## src/rtl/exu_wb_arb.sv

```systemverilog
// Write-back arbiter: funnels ALU/MUL (buffered) and DIV (handshaked) results onto one GPR write port.
// Optional macro WB_BYPASS_EN lets an ALU result skip its empty FIFO and write one cycle earlier.
module exu_wb_arb #(
   parameter int XLEN  = 32,
   parameter int DEPTH = 2
) (
   input  logic            clk,
   input  logic            rst,
   input  logic            alu_valid,
   input  logic [4:0]      alu_rd_addr,
   input  logic [XLEN-1:0] alu_data,
   input  logic [XLEN-1:0] alu_tag,
   input  logic            mul_valid,
   input  logic [4:0]      mul_rd_addr,
   input  logic [XLEN-1:0] mul_data,
   input  logic [XLEN-1:0] mul_tag,
   input  logic            div_valid,
   output logic            div_ready,
   input  logic [4:0]      div_rd_addr,
   input  logic [XLEN-1:0] div_data,
   input  logic [XLEN-1:0] div_tag,
   output logic            wb_wr_en,
   output logic [4:0]      wb_rd_addr,
   output logic [XLEN-1:0] wb_data,
   output logic [XLEN-1:0] wb_tag,
   output logic            exu_stall,
   output logic            ovf_err
);
   localparam int AW = (DEPTH > 1) ? $clog2(DEPTH) : 1;
   localparam int CW = $clog2(DEPTH + 1);
   localparam int EW = 5 + 2 * XLEN;
   localparam logic [CW-1:0] CNT_FULL = CW'(DEPTH);
   localparam logic [CW-1:0] CNT_HI   = CW'(DEPTH - 1);

   // Source index 0 is ALU, 1 is MUL; entries are {rd, data, tag}.
   logic [1:0]    src_valid, src_keep, src_skip;
   logic [EW-1:0] src_entry [2];
   logic [1:0]    enq, deq, full, nempty, drop;
   logic [EW-1:0] head [2];
   logic [CW-1:0] cnt [2];
   logic          byp, grant;
   logic [EW-1:0] grant_entry;

   logic            rr_q, rr_d;
   logic            ovf_q, ovf_d;
   logic            wb_wr_en_q, wb_wr_en_d;
   logic [4:0]      wb_rd_addr_q, wb_rd_addr_d;
   logic [XLEN-1:0] wb_data_q, wb_data_d;
   logic [XLEN-1:0] wb_tag_q, wb_tag_d;

   assign src_valid    = {mul_valid, alu_valid};
   assign src_keep     = {mul_rd_addr != 5'd0, alu_rd_addr != 5'd0};
   assign src_skip     = {1'b0, byp};
   assign src_entry[0] = {alu_rd_addr, alu_data, alu_tag};
   assign src_entry[1] = {mul_rd_addr, mul_data, mul_tag};

   genvar gi;
   generate
      for (gi = 0; gi < 2; gi++) begin : g_fifo
         logic [EW-1:0] mem_q [DEPTH];
         logic [AW-1:0] wptr_q, wptr_d, rptr_q, rptr_d;
         logic [CW-1:0] cnt_q, cnt_d;

         assign full[gi]   = (cnt_q == CNT_FULL);
         assign nempty[gi] = (cnt_q != '0);
         assign head[gi]   = mem_q[rptr_q];
         assign cnt[gi]    = cnt_q;
         assign drop[gi]   = src_valid[gi] & src_keep[gi] & full[gi];
         assign enq[gi]    = src_valid[gi] & src_keep[gi] & ~full[gi] & ~src_skip[gi];

         // DEPTH is a power of two, so natural pointer overflow is the modulo wrap.
         always_comb begin
            wptr_d = wptr_q;
            rptr_d = rptr_q;
            cnt_d  = cnt_q;
            if (enq[gi]) wptr_d = wptr_q + AW'(1);
            if (deq[gi]) rptr_d = rptr_q + AW'(1);
            case ({enq[gi], deq[gi]})
               2'b10:   cnt_d = cnt_q + CW'(1);
               2'b01:   cnt_d = cnt_q - CW'(1);
               default: cnt_d = cnt_q;
            endcase
         end

         always_ff @(posedge clk) begin
            if (rst) begin
               wptr_q <= '0;
               rptr_q <= '0;
               cnt_q  <= '0;
            end else begin
               wptr_q <= wptr_d;
               rptr_q <= rptr_d;
               cnt_q  <= cnt_d;
            end
         end

         always_ff @(posedge clk) begin
            if (enq[gi]) mem_q[wptr_q] <= src_entry[gi];
         end
      end
   endgenerate

   always_comb begin
      deq         = 2'b00;
      byp         = 1'b0;
      grant       = 1'b0;
      grant_entry = '0;
      rr_d        = rr_q;
      div_ready   = div_valid & ~rst;
      if (div_valid && div_rd_addr != 5'd0) begin
         grant       = 1'b1;
         grant_entry = {div_rd_addr, div_data, div_tag};
      end
`ifdef WB_BYPASS_EN
      else if (alu_valid && src_keep[0] && !nempty[0] && !div_valid && (!nempty[1] || !rr_q)) begin
         byp         = 1'b1;
         grant       = 1'b1;
         grant_entry = src_entry[0];
         rr_d        = 1'b1;
      end
`endif
      else if (nempty[0] && (!nempty[1] || !rr_q)) begin
         deq[0]      = 1'b1;
         grant       = 1'b1;
         grant_entry = head[0];
         rr_d        = 1'b1;
      end else if (nempty[1]) begin
         deq[1]      = 1'b1;
         grant       = 1'b1;
         grant_entry = head[1];
         rr_d        = 1'b0;
      end

      ovf_d        = ovf_q | (|drop);
      wb_wr_en_d   = grant;
      wb_rd_addr_d = grant ? grant_entry[EW-1 -: 5] : wb_rd_addr_q;
      wb_data_d    = grant ? grant_entry[2*XLEN-1 -: XLEN] : wb_data_q;
      wb_tag_d     = grant ? grant_entry[XLEN-1:0] : wb_tag_q;
   end

   always_ff @(posedge clk) begin
      if (rst) begin
         rr_q         <= 1'b0;
         ovf_q        <= 1'b0;
         wb_wr_en_q   <= 1'b0;
         wb_rd_addr_q <= '0;
         wb_data_q    <= '0;
         wb_tag_q     <= '0;
      end else begin
         rr_q         <= rr_d;
         ovf_q        <= ovf_d;
         wb_wr_en_q   <= wb_wr_en_d;
         wb_rd_addr_q <= wb_rd_addr_d;
         wb_data_q    <= wb_data_d;
         wb_tag_q     <= wb_tag_d;
      end
   end

   // One slot stays free for a result issued in the cycle before the stall is seen.
   assign exu_stall  = (cnt[0] >= CNT_HI) | (cnt[1] >= CNT_HI) | div_valid;
   assign wb_wr_en   = wb_wr_en_q;
   assign wb_rd_addr = wb_rd_addr_q;
   assign wb_data    = wb_data_q;
   assign wb_tag     = wb_tag_q;
   assign ovf_err    = ovf_q;
endmodule

```

## config.mk

```make
export PLATFORM = asap7
export DESIGN_NAME = exu_wb_arb
export DESIGN_NICKNAME = d
export VERILOG_FILES = /design/src/rtl/exu_wb_arb.sv
export SDC_FILE = /design/constraint.sdc
export NUM_CORES = 1
export LEC_CHECK = 0
export BUFFER_PORTS_ARGS = -buffer_cell BUFx2_ASAP7_75t_R
export CAP_MARGIN = 0
export CORE_ASPECT_RATIO = 2
export CORE_MARGIN = 1
export CORE_UTILIZATION = 60
export CORNER = WC
export CTS_CLUSTER_SIZE = 10
export DETAILED_ROUTE_END_ITERATION = 12
export PLACE_DENSITY = 0.88
export SYNTH_ARGS = -nofsm -noshare
export SYNTH_HDL_FRONTEND = slang
export SYNTH_SLANG_ARGS = --single-unit
```

## constraint.sdc

```tcl
# times in ps, capacitances in fF
create_clock -name clk -period 1020 [get_ports clk]
set_clock_uncertainty 20 [all_clocks]
set_input_delay 51 -clock clk [delete_from_list [all_inputs] [get_ports clk]]
set_output_delay 51 -clock clk [all_outputs]
set_load 2 [all_outputs]
```

# == After elaboration in Yosys (flattened, before gate mapping) ==
# Memories as Yosys holds them, arrays and structs flattened. A register that Yosys moved wholly into a read port is not among the register bits.
# Index checks and enable logic that the tools add are counted.
# classes
add_sub_neg,8
n_reduce_logical,15
bitwise_logic,14
n_lt_le_gt_ge,2
mux,21
eq_ne,6
# op_table
operator,n
$mux W69,3
$mux W1,15
$reduce_bool A5 Y1,3
$reduce_bool A2 Y1,5
$eq A2 B2 Y1 const B,4
$pmux W2 S2,2
$and A1 B1 Y1,7
$add A1 B1 Y1 const B,4
$add A2 B1 Y2 const B,2
$eq A2 B1 Y1 const B,2
$ge A2 B1 Y1 const B,2
$not A1 Y1,4
$sub A2 B1 Y2 const B,2
$or A1 B1 Y1,3
$logic_and A1 B1 Y1,2
$logic_not A1 Y1,2
$mux W2,1
$reduce_and A2 Y1,1
$reduce_or A2 Y1,1
$logic_or A1 B1 Y1,1
# word_totals
input_bits,212
mem_bits_rw,276
register_bits,80
memories,2
wordCells,80
out_inout_bits,73
# memory_table
memory,words,width,rd,rd_clocked_by_memory_dff,wr,line_no,rtl
g_fifo[0].mem_q,2,69,1,1,1,60,logic [EW-1:0] mem_q [DEPTH];
g_fifo[1].mem_q,2,69,1,1,1,60,

# == Logic depth before layout (Yosys ltp) ==
# Gate-level depths: netlist of run 1.
# logic_depth
depth_word,8
mapped_depth,8
ltp_nobuf,5

# == Worst setup path after synthesis of run 1 ==
# No wires, ideal clock.
# synth_timing
kind,reg-to-reg
start,register g_fifo[1].cnt_q[1]
end,register g_fifo[0].cnt_q[1]
setup_time_ps,29.9
path_stages_with_launch,9
slack_ps,570.1
required_ps,970.1
synth_period_minus_slack_ps,449.9
t_arrival_ps,400.0
path_cell_list,DFFHQNx1 -> BUFx2 -> NAND2x2 -> BUFx2 -> AO221x1 -> BUFx2 -> NOR2x1 -> OR3x1 -> AOI21x1
# synth_between
elab_chain_len,8
# synth_lines
item,line_no,rtl
"start, declared",62,"logic [CW-1:0] cnt_q, cnt_d;"
"start signal, assigned",93,cnt_q <= cnt_d;
$reduce_bool A2 Y1 (*),65,assign nempty[gi] = (cnt_q != '0);
$logic_not A1 Y1 (*),122,else if (nempty[0] && (!nempty[1] || !rr_q)) begin
$logic_or A1 B1 Y1 (*),122,
$logic_and A1 B1 Y1 (*),122,
$mux W1 (*),122,
$mux W2 (*),110,if (div_valid && div_rd_addr != 5'd0) begin
$eq A2 B1 Y1 / $eq A2 B2 Y1 (equally long branches),78,"case ({enq[gi], deq[gi]})"
$pmux W2 S2 / $reduce_bool A2 Y1 (equally long branches),-,
"end signal, assigned",93,
"end, declared",62,
# Every way passes the cells marked *; elsewhere a longest branch is shown, timed or not.
# A chain may end at the register's enable or synchronous reset.

==> results.md, run 1 <==
* Total CTS buffers at between 40 and 50
* Dpl ws at roughly 340 ps
* Post-route clock period utilization at 0.715
* Fraction of the mapped netlist area in compound gates at 0.232
* Cells on worst reg2reg path at 6
* FMAX at roughly 1400 MHz
* WHS Path Cells at 5
* Reg clk slew, reported paths at 16 ps
* Status: completed
* PwrDens at around 3800 mW/mm^2
* Worst hold path type: input port to register
* Die H at ~30 um
* Total track usage at 0.153
* Layout Cells excl Fill at roughly 2.9k
* Final HPWL DP at between 3000 and 4000 um
* Syn nets at between 1.5k and 2k
* Sequential fraction of the synthesis area at 0.444
* #FFs+latches synth at 358
* Crit path launch type: register
* Drt initial violations at between 600 and 700
* XOR/XNOR share of the synthesized area at 0.00205
* M4 usage at 0.0408
* Initial Utilization at 0.607
* CTS tree: done
* FP Rows at roughly 100
* Combinational share of power at 0.282
* First-pass GRT wire length at around 9600 um
* LEAKAGE at roughly 3600 nW
* Die area at ~480 sq um
* Switching Fraction at 0.280
* M2 Resource Use GR at 0.306
* Warnings from Yosys at 1
* Fin Setup TNS at 0 ps
* Max Transition Viols Final at 0
* Antenna Cells at 0
* Worst ir drop on vdd at around 0.0018 V
* Largest net degree at the start of global routing at 97
* Post-synthesis adder-cell area fraction at 0
* Yosys cell types at 32
* CP arrival at approximately 800 ps
* Crit-path max cell delay at around 190 ps
* DR pass1 iterations at 4
* Vias in the first global route at roughly 19k
* Gpl congestion at about 0.56
* Core area at slightly below 400 sq um
* Critical Path RT at about 1100 ps
* Post-DR wirelength/cell at approximately 2.5 um
* Max Root-Sink Buffers at 3
* I/O Pins at around 290
* # DRC at 0
* Final setup vio count at 0
* Final hold violation count at 0
* Vias at 21.4k
* Setup crit end kind: register
* Fraction of layout cells with a size suffix above 1 at 0.492
* WP depth at 6
* Most common cell after layout, fill and taps aside: BUFx2
* Clock root buffer: BUFx8
* Sequential power share at 0.421
* Maxcap violations at 0
* Clock network power share at 0.298
* Max FO, Critical Path at 48
* Slew Limit Headroom at 0.136
* Commonest non-fill, non-tap cells in the layout: BUFx2 (978), DFFHQNx1 (356), AO21x1 (253)
* Synth Cell Area at 235 sq um
* P_int at between 0.0008 and 0.0009 W
* Syn avg cell area at around 0.13 sq um
* Combinational family with the most area after synthesis: simple AND/OR/NAND/NOR gates
* Worst path top cell family by delay: buffers and inverters
* Psw at between 0.0003 and 0.0004 W
* ANT nets after route at 0
* Final setup margin at 290 ps
* Gr busiest metal: M3
* Placed insts at between 2k and 2.5k
* DRT Wirelength at ~7000 um
* Crit-path cells: INVx3, BUFx2, AND3x1, OR4x1, OA211x2, AOI211x1
* RSZ-0062 raised after global routing: no
* Min Clock Period, post-route at ~730 ps
* GRT overflow at 0
* Crit-path slowest cell: DFFHQNx3
* Min Hold Slack at roughly 1.9 ps
* Worst Setup Path Type: register to register
* Worst-margin pin slew at between 200 and 300 ps
* Post-CTS Resized at 0
* Area Growth Syn to Fin at 33.4%
* Port buffer count at roughly 280
* Clock sink count at roughly 360
* H-tree depth at 2
* M3 Use GR at 0.350
* Cells after Synth at roughly 1.8k
* Critical path buffer and inverter count at 2
* Simple logic cell fraction of the synthesized area at 0.249
* Die width at about 16 um
* Total Nets Final at ~2.8k
* DR vias/cell at approximately 7.5
* Worst skew pair latency at about 130 ps
-- registers in the layout, indices dropped and copies added, names as in the netlist, named ones only --
signal	flops
g_fifo.mem_q	276
g_fifo.cnt_q	4
g_fifo.wptr_q	2
rr_q	1
ovf_err	1
wb_rd_addr	5
g_fifo.rptr_q	2
wb_wr_en	1
wb_data	32
wb_tag	32
-- cells in the mapped netlist, drive strengths merged --
cell | number | area, sq um
OR4 | 66 | 6.74
NOR2 | 190 | 16.6
AND4 | 1 | 0.102
OR3 | 3 | 0.262
AO221 | 4 | 0.583
AO32 | 2 | 0.233
AO21 | 254 | 22.2
OR5 | 3 | 0.350
AOI21 | 6 | 0.700
NOR3 | 1 | 0.160
OA22 | 1 | 0.146
OAI21 | 7 | 0.816
NAND2 | 166 | 14.6
INV | 84 | 3.67
AO22 | 2 | 0.262
DFFHQN | 358 | 104
XOR2 | 2 | 0.321
AND2 | 82 | 7.26
BUF | 150 | 13.5
AND3 | 136 | 11.9
OA211 | 71 | 8.28
OA33 | 1 | 0.146
OA21 | 94 | 9.59
AOI211 | 66 | 11.5
XNOR2 | 1 | 0.160
OR2 | 8 | 0.700
-- metrics by stage --
stage	power [W]	instance area [sq um]	util
3_3_place_gp	0.000759	251	0.647
6_report	0.00119	314	0.810
4_1_cts	0.00115	297	0.765
5_1_grt	0.00121	314	0.810
3_5_place_dp	0.000765	251	0.647
2_1_floorplan	0.000721	235	-
-- per-layer routing --
metal  share of wire  routed length [um]
M3              0.53                3830
M5             0.047                 338
M6           0.00014                   1
M7                 0                   0
M2              0.29                2120
M4              0.13                 919
-- tightest hold or removal path, cell delays in order --
cell and delay [ps]:
BUFx2 23, BUFx2 28, NAND2x1 19, OA211x2 36, AOI211x1 14
-- cells by family (layout without fill, tap and decap cells) --
| group | count (synthesis) | after routing |
|---|---|---|
| xor+xnor | 3 | 3 |
| buf+inv | 234 | 1119 |
| flops | 358 | 358 |
| compound gates | 508 | 508 |
| simple gates | 656 | 656 |
-- cell type report --
type / instances / area, sq um
multi-input cells: 1167 / 114
repair buffers: 982 / 72.0
clock inverters: 1 / 0.146
inverters: 84 / 3.75
flip-flops and latches: 358 / 104
fillers: 1340 / 73.6
well taps: 206 / 6.01
clock buffers: 52 / 13.8
-- worst paths after layout --
kind,startpoint,endpoint,slack [ps]
setup / recovery,register,wb_data[11],290
hold / removal,div_tag[0],wb_tag[0],2
setup reg to reg,register,wb_data[11],290
hold reg to reg,wb_tag[23],wb_tag[23],65
-- repair_timing --
item / CTS / global route
hold buffers: 438 / 238
hold endpoints to repair: 348 / 150
setup endpoints to repair: 0 / 0
setup buffers: 0 / 0
-- power by group through the flow --
stage / Clock, W / Combinational, W / Sequential [W]
after floorplan: 0 / 0.000230 / 0.000491
after global placement: 0 / 0.000260 / 0.000499
after detailed placement: 0 / 0.000264 / 0.000501
after CTS: 0.000349 / 0.000304 / 0.000494
after global routing: 0.000361 / 0.000344 / 0.000501
final: 0.000353 / 0.000334 / 0.000498
(Power assumes the default switching activity.)
==> run 2: changes to the inputs <==
--- a/config.mk
+++ b/config.mk
@@ -9,11 +9,11 @@
 export CAP_MARGIN = 0
 export CORE_ASPECT_RATIO = 2
 export CORE_MARGIN = 1
-export CORE_UTILIZATION = 60
+export CORE_UTILIZATION = 52
 export CORNER = WC
 export CTS_CLUSTER_SIZE = 10
 export DETAILED_ROUTE_END_ITERATION = 12
-export PLACE_DENSITY = 0.88
+export PLACE_DENSITY = 0.81
 export SYNTH_ARGS = -nofsm -noshare
 export SYNTH_HDL_FRONTEND = slang
 export SYNTH_SLANG_ARGS = --single-unit
==> constraint.sdc (replaced) <==
# times in ps, capacitances in fF
create_clock -name clk -period 600 [get_ports clk]
set_clock_uncertainty 20 [all_clocks]
set_input_delay 30 -clock clk [delete_from_list [all_inputs] [get_ports clk]]
set_output_delay 30 -clock clk [all_outputs]
set_load 2 [all_outputs]
==> run 2 against run 1 <==
Compared with the run above:
- critical path depth rose by 1
- clock power rose by 68%
- total power rose by 71%
- register-to-register slack got worse by 270 ps
- wire length rose by 3.9%
- global-route usage fell by 1.7 points
- combinational power rose by 76%
- sequential share of layout area fell by 1.5 points
- sequential power rose by 68%
- critical path type unchanged
- largest power group unchanged
==> results.md, run 2 (synthesis gave the netlist of run 1 again) <==
* LEAKAGE at 3780 nW (+5.8%)
* Largest net degree at the start of global routing at 77 (-21%)
* Min Clock Period, post-route at 576 ps (-153 ps)
* Reg clk slew, reported paths at 17 ps (about the same)
* Most common cell after layout, fill and taps aside: BUFx2
* R2R setup slack at 24 ps (-267 ps)
* Post-DR wirelength/cell at 2.45 um (-3.0%)
* # DRC at 0 (unchanged)
* Post-CTS Resized at 0 (unchanged)
* Vias in the first global route at 18.9k (+0.75%)
* Fin util at 0.730 (-0.0799)
* ANT nets after route at 0 (unchanged)
* Crit-path slowest cell: DFFHQNx1
* Antenna Cells at 0 (unchanged)
* Die H at 32.1 um (+6.9%)
* WHS Path Cells at 6 (+1)
* Total Nets Final at 3,028 (+6.4%)
* Final HPWL DP at 3740 um (+5.0%)
* Crit-path max cell delay at 108 ps (-81 ps)
* Maxcap violations at 0 (unchanged)
* DR pass1 iterations at 4 (unchanged)
* Total track usage at 0.136 (-0.0174)
* Core area at 450 sq um (+16%)
* Port buffer count at 284 (unchanged)
* Setup bufs post-CTS at 0 (unchanged)
* Status: completed
* RSZ-0062 raised after global routing: no
* Vias at 22.0k (+2.9%)
* Clock sink count at 358 (unchanged)
* Hold path startpoint: div_data[27]
* Worst r2r src: g_fifo[1].cnt_q[0]
* Most flops, register: g_fifo.mem_q
* Hold EP: wb_data[27]
* Fin Setup TNS at 0 ps (unchanged)
* Critical R2R Capture: g_fifo[1].mem_q[1][37]
* Worst-margin pin slew at 264 ps (-12.7 ps)
* Die width at 17.0 um (+6.5%)
* DR vias/cell at 7.20 (-3.9%)
* FMAX at 1740 MHz (+27%)
* Worst skew pair latency at 131 ps (-3 ps)
* I/O Pins at 285 (unchanged)
* Max FFs per register at 276 (unchanged)
* Crit-path cells: INVx1, OA211x2, AND2x2, BUFx6f, NOR2x1, AO21x1, BUFx2
* FP Rows at 111 (+7.8%)
* CP arrival at 671 ps (-130 ps)
* Worst Setup Path Type: register to register
* Min Hold Slack at 0.229 ps (-1.64 ps)
* DRT Wirelength at 7480 um (+3.9%)
* Crit path launch type: register
* Clock root buffer: BUFx8
* Initial Utilization at 0.523 (-0.0843)
* Post-route clock period utilization at 0.961 (+0.245)
* CTS tree: done
* Drt initial violations at 404 (-33%)
* Final Power at 0.00202 W (+71%)
* Placed insts at 2,158 (+1.7%)
* Layout Cells excl Fill at 3,054 (+7.2%)
* GRT overflow at 0 (unchanged)
* Gpl congestion at 0.568 (+1.4%)
* Worst hold path type: input port to register
* Max Root-Sink Buffers at 3 (unchanged)
* PwrDens at 6150 mW/mm^2 (+63%)
* Critical Path RT at 695 ps (-396 ps)
* First-pass GRT wire length at 9550 um (-0.70%)
* Final hold violation count at 0 (unchanged)
* Commonest non-fill, non-tap cells in the layout: BUFx2 (1,152), DFFHQNx1 (356), AO21x1 (253)
* Hold buffer count at cts at 444 (+1.4%)
* Final setup vio count at 0 (unchanged)
* Cells on worst reg2reg path at 7 (+1)
* Fraction of layout cells with a size suffix above 1 at 0.526 (+0.0340)
* Max Transition Viols Final at 0 (unchanged)
* Worst ir drop on vdd at 0.00323 V (+82%)
* H-tree depth at 2 (unchanged)
* Die area at 547 sq um (+14%)
* Setup crit end kind: register
* Max FO, Critical Path at 76 (+58%)
* Area Growth Syn to Fin at 39.6%
* Slew Limit Headroom at 0.176 (+0.0398)
* Filler Cells Inserted at 1,690 (+26%)
* Total CTS buffers at 41 (unchanged)
-- run 2: cell count changes in the layout (fill, tap and decap cells not counted) --
cell / previous run / this run
BUFx2: 978 / 1152
BUFx3: 4 / 6
BUFx5: 5 / 8
AO221x1: 3 / 2
BUFx16f: 38 / 36
INVx8: 1 / 2
AO221x2: 1 / 2
BUFx6f: 2 / 12
-- run 2: layout make-up --
type | instances | area, sq um | share of cell area
Clock buffer | 57 | 13.6 | 0.0415
Sequential cell | 358 | 104 | 0.318
Tap cell | 222 | 6.47 | 0.0197
Multi-Input combinational cell | 1167 | 114 | 0.346
Inverter | 84 | 3.75 | 0.0114
Clock inverter | 2 | 0.292 | 0.000888
Timing Repair Buffer | 1164 | 86.2 | 0.262
-- run 2: routing by layer --
metal / part of all wire / wire (um) / global-route usage
M7: 0.0012 / 9 / 0
M6: 0.00013 / 1 / 0
M5: 0.049 / 366 / 0.0341
M4: 0.13 / 945 / 0.0365
M3: 0.53 / 3940 / 0.309
M2: 0.30 / 2220 / 0.273
-- run 2: worst max path at each step --
stage,startpoint,end,slack [ps]
detailed placement,div_rd_addr[4],wb_data[19],86
global placement,div_rd_addr[4],wb_data[14],95
global route,g_fifo[1].cnt_q[0],g_fifo[1].mem_q[1][37],20
floorplan,g_fifo[1].cnt_q[1],g_fifo[0].cnt_q[1],150
finish,g_fifo[1].cnt_q[0],g_fifo[1].mem_q[1][37],24
CTS,g_fifo[1].cnt_q[0],g_fifo[1].mem_q[0][26],63
-- run 2: worst max-delay path: cells and delay by family (launching register included) --
kind / cells / cell delay (ps)
buffers and inverters: 3 / 168
AOI/OAI and AO/OA: 2 / 114
DFF: 1 / 108
and+or+nand+nor: 2 / 94
-- run 2: metrics by stage --
stage | worst slack, ps | instance area (sq um)
2_1_floorplan | 150 | 235
3_3_place_gp | 94.7 | 254
3_5_place_dp | 85.8 | 254
4_1_cts | 63.2 | 300
5_1_grt | 19.5 | 329
6_report | 23.6 | 329
-- run 2: where the power goes --
part / leakage [nW] / total [W] / switching, W / internal, W
logic: 2400 / 0.000589 / 0.000254 / 0.000333
registers: 1090 / 0.000839 / 0.0000866 / 0.000752
clock network: 293 / 0.000593 / 0.000227 / 0.000366
==> run 3: changes to the inputs <==
--- a/config.mk
+++ b/config.mk
@@ -9,11 +9,12 @@
 export CAP_MARGIN = 0
 export CORE_ASPECT_RATIO = 2
 export CORE_MARGIN = 1
-export CORE_UTILIZATION = 52
+export CORE_UTILIZATION = 53
 export CORNER = WC
+export CTS_BUF_LIST = BUFx8_ASAP7_75t_R
 export CTS_CLUSTER_SIZE = 10
 export DETAILED_ROUTE_END_ITERATION = 12
-export PLACE_DENSITY = 0.81
+export PLACE_DENSITY = 0.82
 export SYNTH_ARGS = -nofsm -noshare
 export SYNTH_HDL_FRONTEND = slang
 export SYNTH_SLANG_ARGS = --single-unit
==> run 3 against run 2 <==
Compared with the run above:
- design area shrank 3.4%
- clock power shrank 34%
- flip-flop and latch count is the same
- critical endpoint is now wb_data[29]
- largest power group unchanged
==> results.md, run 3 (synthesis gave the netlist of run 1 again) <==
* Status: completed
* Gpl congestion at 0.567 (about the same)
* FMAX at 1750 MHz (+1.0%)
* Core area at 441 sq um (-2.0%)
* CTS tree: done
* Hold buffer count at cts at 448 (+0.90%)
* Setup crit end kind: register
* Most flops, register: g_fifo.mem_q
* Final HPWL DP at 3630 um (-3.2%)
* Final setup vio count at 0 (unchanged)
* Worst ir drop on vdd at 0.00255 V (-21%)
* PwrDens at 5710 mW/mm^2 (-7.2%)
* DR pass1 iterations at 6 (+2)
* # DRC at 0 (unchanged)
* DR vias/cell at 7.22 (+0.34%)
* Clock root buffer: BUFx8
* Cells on worst reg2reg path at 7 (unchanged)
* Fin util at 0.719 (-0.0110)
* Combinational share of power at 0.323 (+0.032)
* Fraction of layout cells with a size suffix above 1 at 0.505 (-0.0219)
* Min Hold Slack at 4.70 ps (+4.47 ps)
* P_int at 0.00128 W (-12%)
* Hold EP: g_fifo[1].mem_q[0][10]
* Final Power at 0.00181 W (-10%)
* Die area at 537 sq um (-1.7%)
* Port buffer count at 284 (unchanged)
* Worst hold path type: input port to register
* Post-route clock period utilization at 0.951 (-0.00955)
* Area Growth Syn to Fin at 34.8%
* Max FFs per register at 276 (unchanged)
* Clock network power share at 0.217 (-0.076)
* Post-DR wirelength/cell at 2.37 um (-3.1%)
* Reg clk slew, reported paths at 23 ps (+6 ps)
* Vias in the first global route at 18.1k (-4.6%)
* Max Root-Sink Buffers at 3 (unchanged)
* Max FO, Critical Path at 62 (-18%)
* RSZ-0062 raised after global routing: no
* Sequential power share at 0.460 (+0.045)
* Psw at 0.000527 W (-7.2%)
* Commonest non-fill, non-tap cells in the layout: BUFx2 (1,030), DFFHQNx1 (356), AO21x1 (254)
* FP Rows at 110 (-0.90%)
* Final hold violation count at 0 (unchanged)
* Min Clock Period, post-route at 571 ps (-5.73 ps)
* DRT Wirelength at 7030 um (-6.1%)
* Crit path launch type: register
* Worst-margin pin slew at 288 ps (+23.9 ps)
* Antenna Cells at 0 (unchanged)
* Clock sink count at 358 (unchanged)
* H-tree depth at 2 (unchanged)
* Critical R2R Capture: wb_data[29]
* Worst skew pair latency at 121 ps (-9 ps)
* ANT nets after route at 0 (unchanged)
* Hold path startpoint: mul_tag[10]
* Total CTS buffers at 42 (+2.4%)
* Fin Setup TNS at 0 ps (unchanged)
* First-pass GRT wire length at 9310 um (-2.5%)
* Worst r2r src: g_fifo[1].cnt_q[1]
* Die width at 16.9 um (-0.83%)
* Post-CTS Resized at 0 (unchanged)
* R2R setup slack at 29 ps (+6 ps)
* Largest net degree at the start of global routing at 70 (-9.1%)
* LEAKAGE at 3610 nW (-4.6%)
* Worst Setup Path Type: register to register
* Setup bufs post-CTS at 0 (unchanged)
* Initial Utilization at 0.533 (+0.0105)
* Die H at 31.8 um (-0.89%)
* GRT overflow at 0 (unchanged)
* Total track usage at 0.133 (-0.00268)
* Critical Path RT at 676 ps (-18 ps)
* Filler Cells Inserted at 1,717 (+1.6%)
* Most common cell after layout, fill and taps aside: BUFx2
* I/O Pins at 285 (unchanged)
* Switching Fraction at 0.291 (+0.00996)
* Max Transition Viols Final at 0 (unchanged)
* CP arrival at 647 ps (-24 ps)
* Slew Limit Headroom at 0.101 (-0.0747)
* Maxcap violations at 0 (unchanged)
* Vias at 21.4k (-2.8%)
* WHS Path Cells at 5 (-1)
* Drt initial violations at 444 (+9.9%)
* Total Nets Final at 2,935 (-3.1%)
## run 3: cell count changes in the layout (fill, tap and decap cells not counted), sizes merged
cell	before	now
BUF	1221	1115
INV	86	99
## run 3: worst max-delay path, cell delays in order, from the launching register on
cell,delay (ps)
DFFHQNx1,122
NAND2x2,30
BUFx3,74
AND3x1,61
OR4x1,61
OA211x2,61
AOI211x1,23
BUFx2,40
## run 3: routing by layer
| layer | up-vias | wire, um | track usage | part of all wire |
|---|---|---|---|---|
| M5 | 0 | 179 | 0.0238 | 0.025 |
| M6 | 0 | 0 | 0 | 0 |
| M3 | 2116 | 3500 | 0.270 | 0.50 |
| M1 | 7931 | - | - | - |
| M2 | 11100 | 2230 | 0.308 | 0.32 |
| M4 | 194 | 1120 | 0.0467 | 0.16 |
| M7 | - | 0 | 0 | 0 |
## run 3: power groups by stage
stage | Combinational (W) | Sequential, W | Clock, W
after global placement | 0.000455 | 0.000843 | 0
after CTS | 0.000529 | 0.000828 | 0.000387
after global routing | 0.000604 | 0.000839 | 0.000409
final | 0.000585 | 0.000834 | 0.000393
after floorplan | 0.000389 | 0.000834 | 0
after detailed placement | 0.000459 | 0.000844 | 0
## run 3: final cells by class
cell class,instances,area [sq um],share of cell area
clock buffer,45,7.87,0.0248
timing repair buffer,1070,80.4,0.253
tap,220,6.42,0.0202
inverter,84,3.73,0.0118
clock inverter,15,0.685,0.00216
sequential,358,104,0.329
multi-input combinational,1167,114,0.358
## run 3: how the worst max path moves through the flow
stage / startpoint / end / slack (ps) / cells after the start
floorplan: g_fifo[1].cnt_q[1] / g_fifo[0].cnt_q[1] / 150 / 8
global placement: div_rd_addr[4] / wb_data[28] / 90 / 7
detailed placement: div_rd_addr[4] / wb_data[31] / 86 / 7
CTS: g_fifo[1].cnt_q[0] / g_fifo[1].mem_q[1][39] / 65 / 7
global route: g_fifo[1].cnt_q[1] / wb_data[29] / 24 / 7
finish: g_fifo[1].cnt_q[1] / wb_data[29] / 29 / 7
## run 3: stage by stage
stage / cells / cell area, sq um / setup WS [ps]
4_1_cts: 2674 / 296 / 64.9
2_1_floorplan: 1759 / 235 / 150
6_report: 2959 / 317 / 29.4
3_5_place_dp: 2166 / 255 / 86.2
5_1_grt: 2959 / 317 / 24.3
3_3_place_gp: 2166 / 255 / 89.9
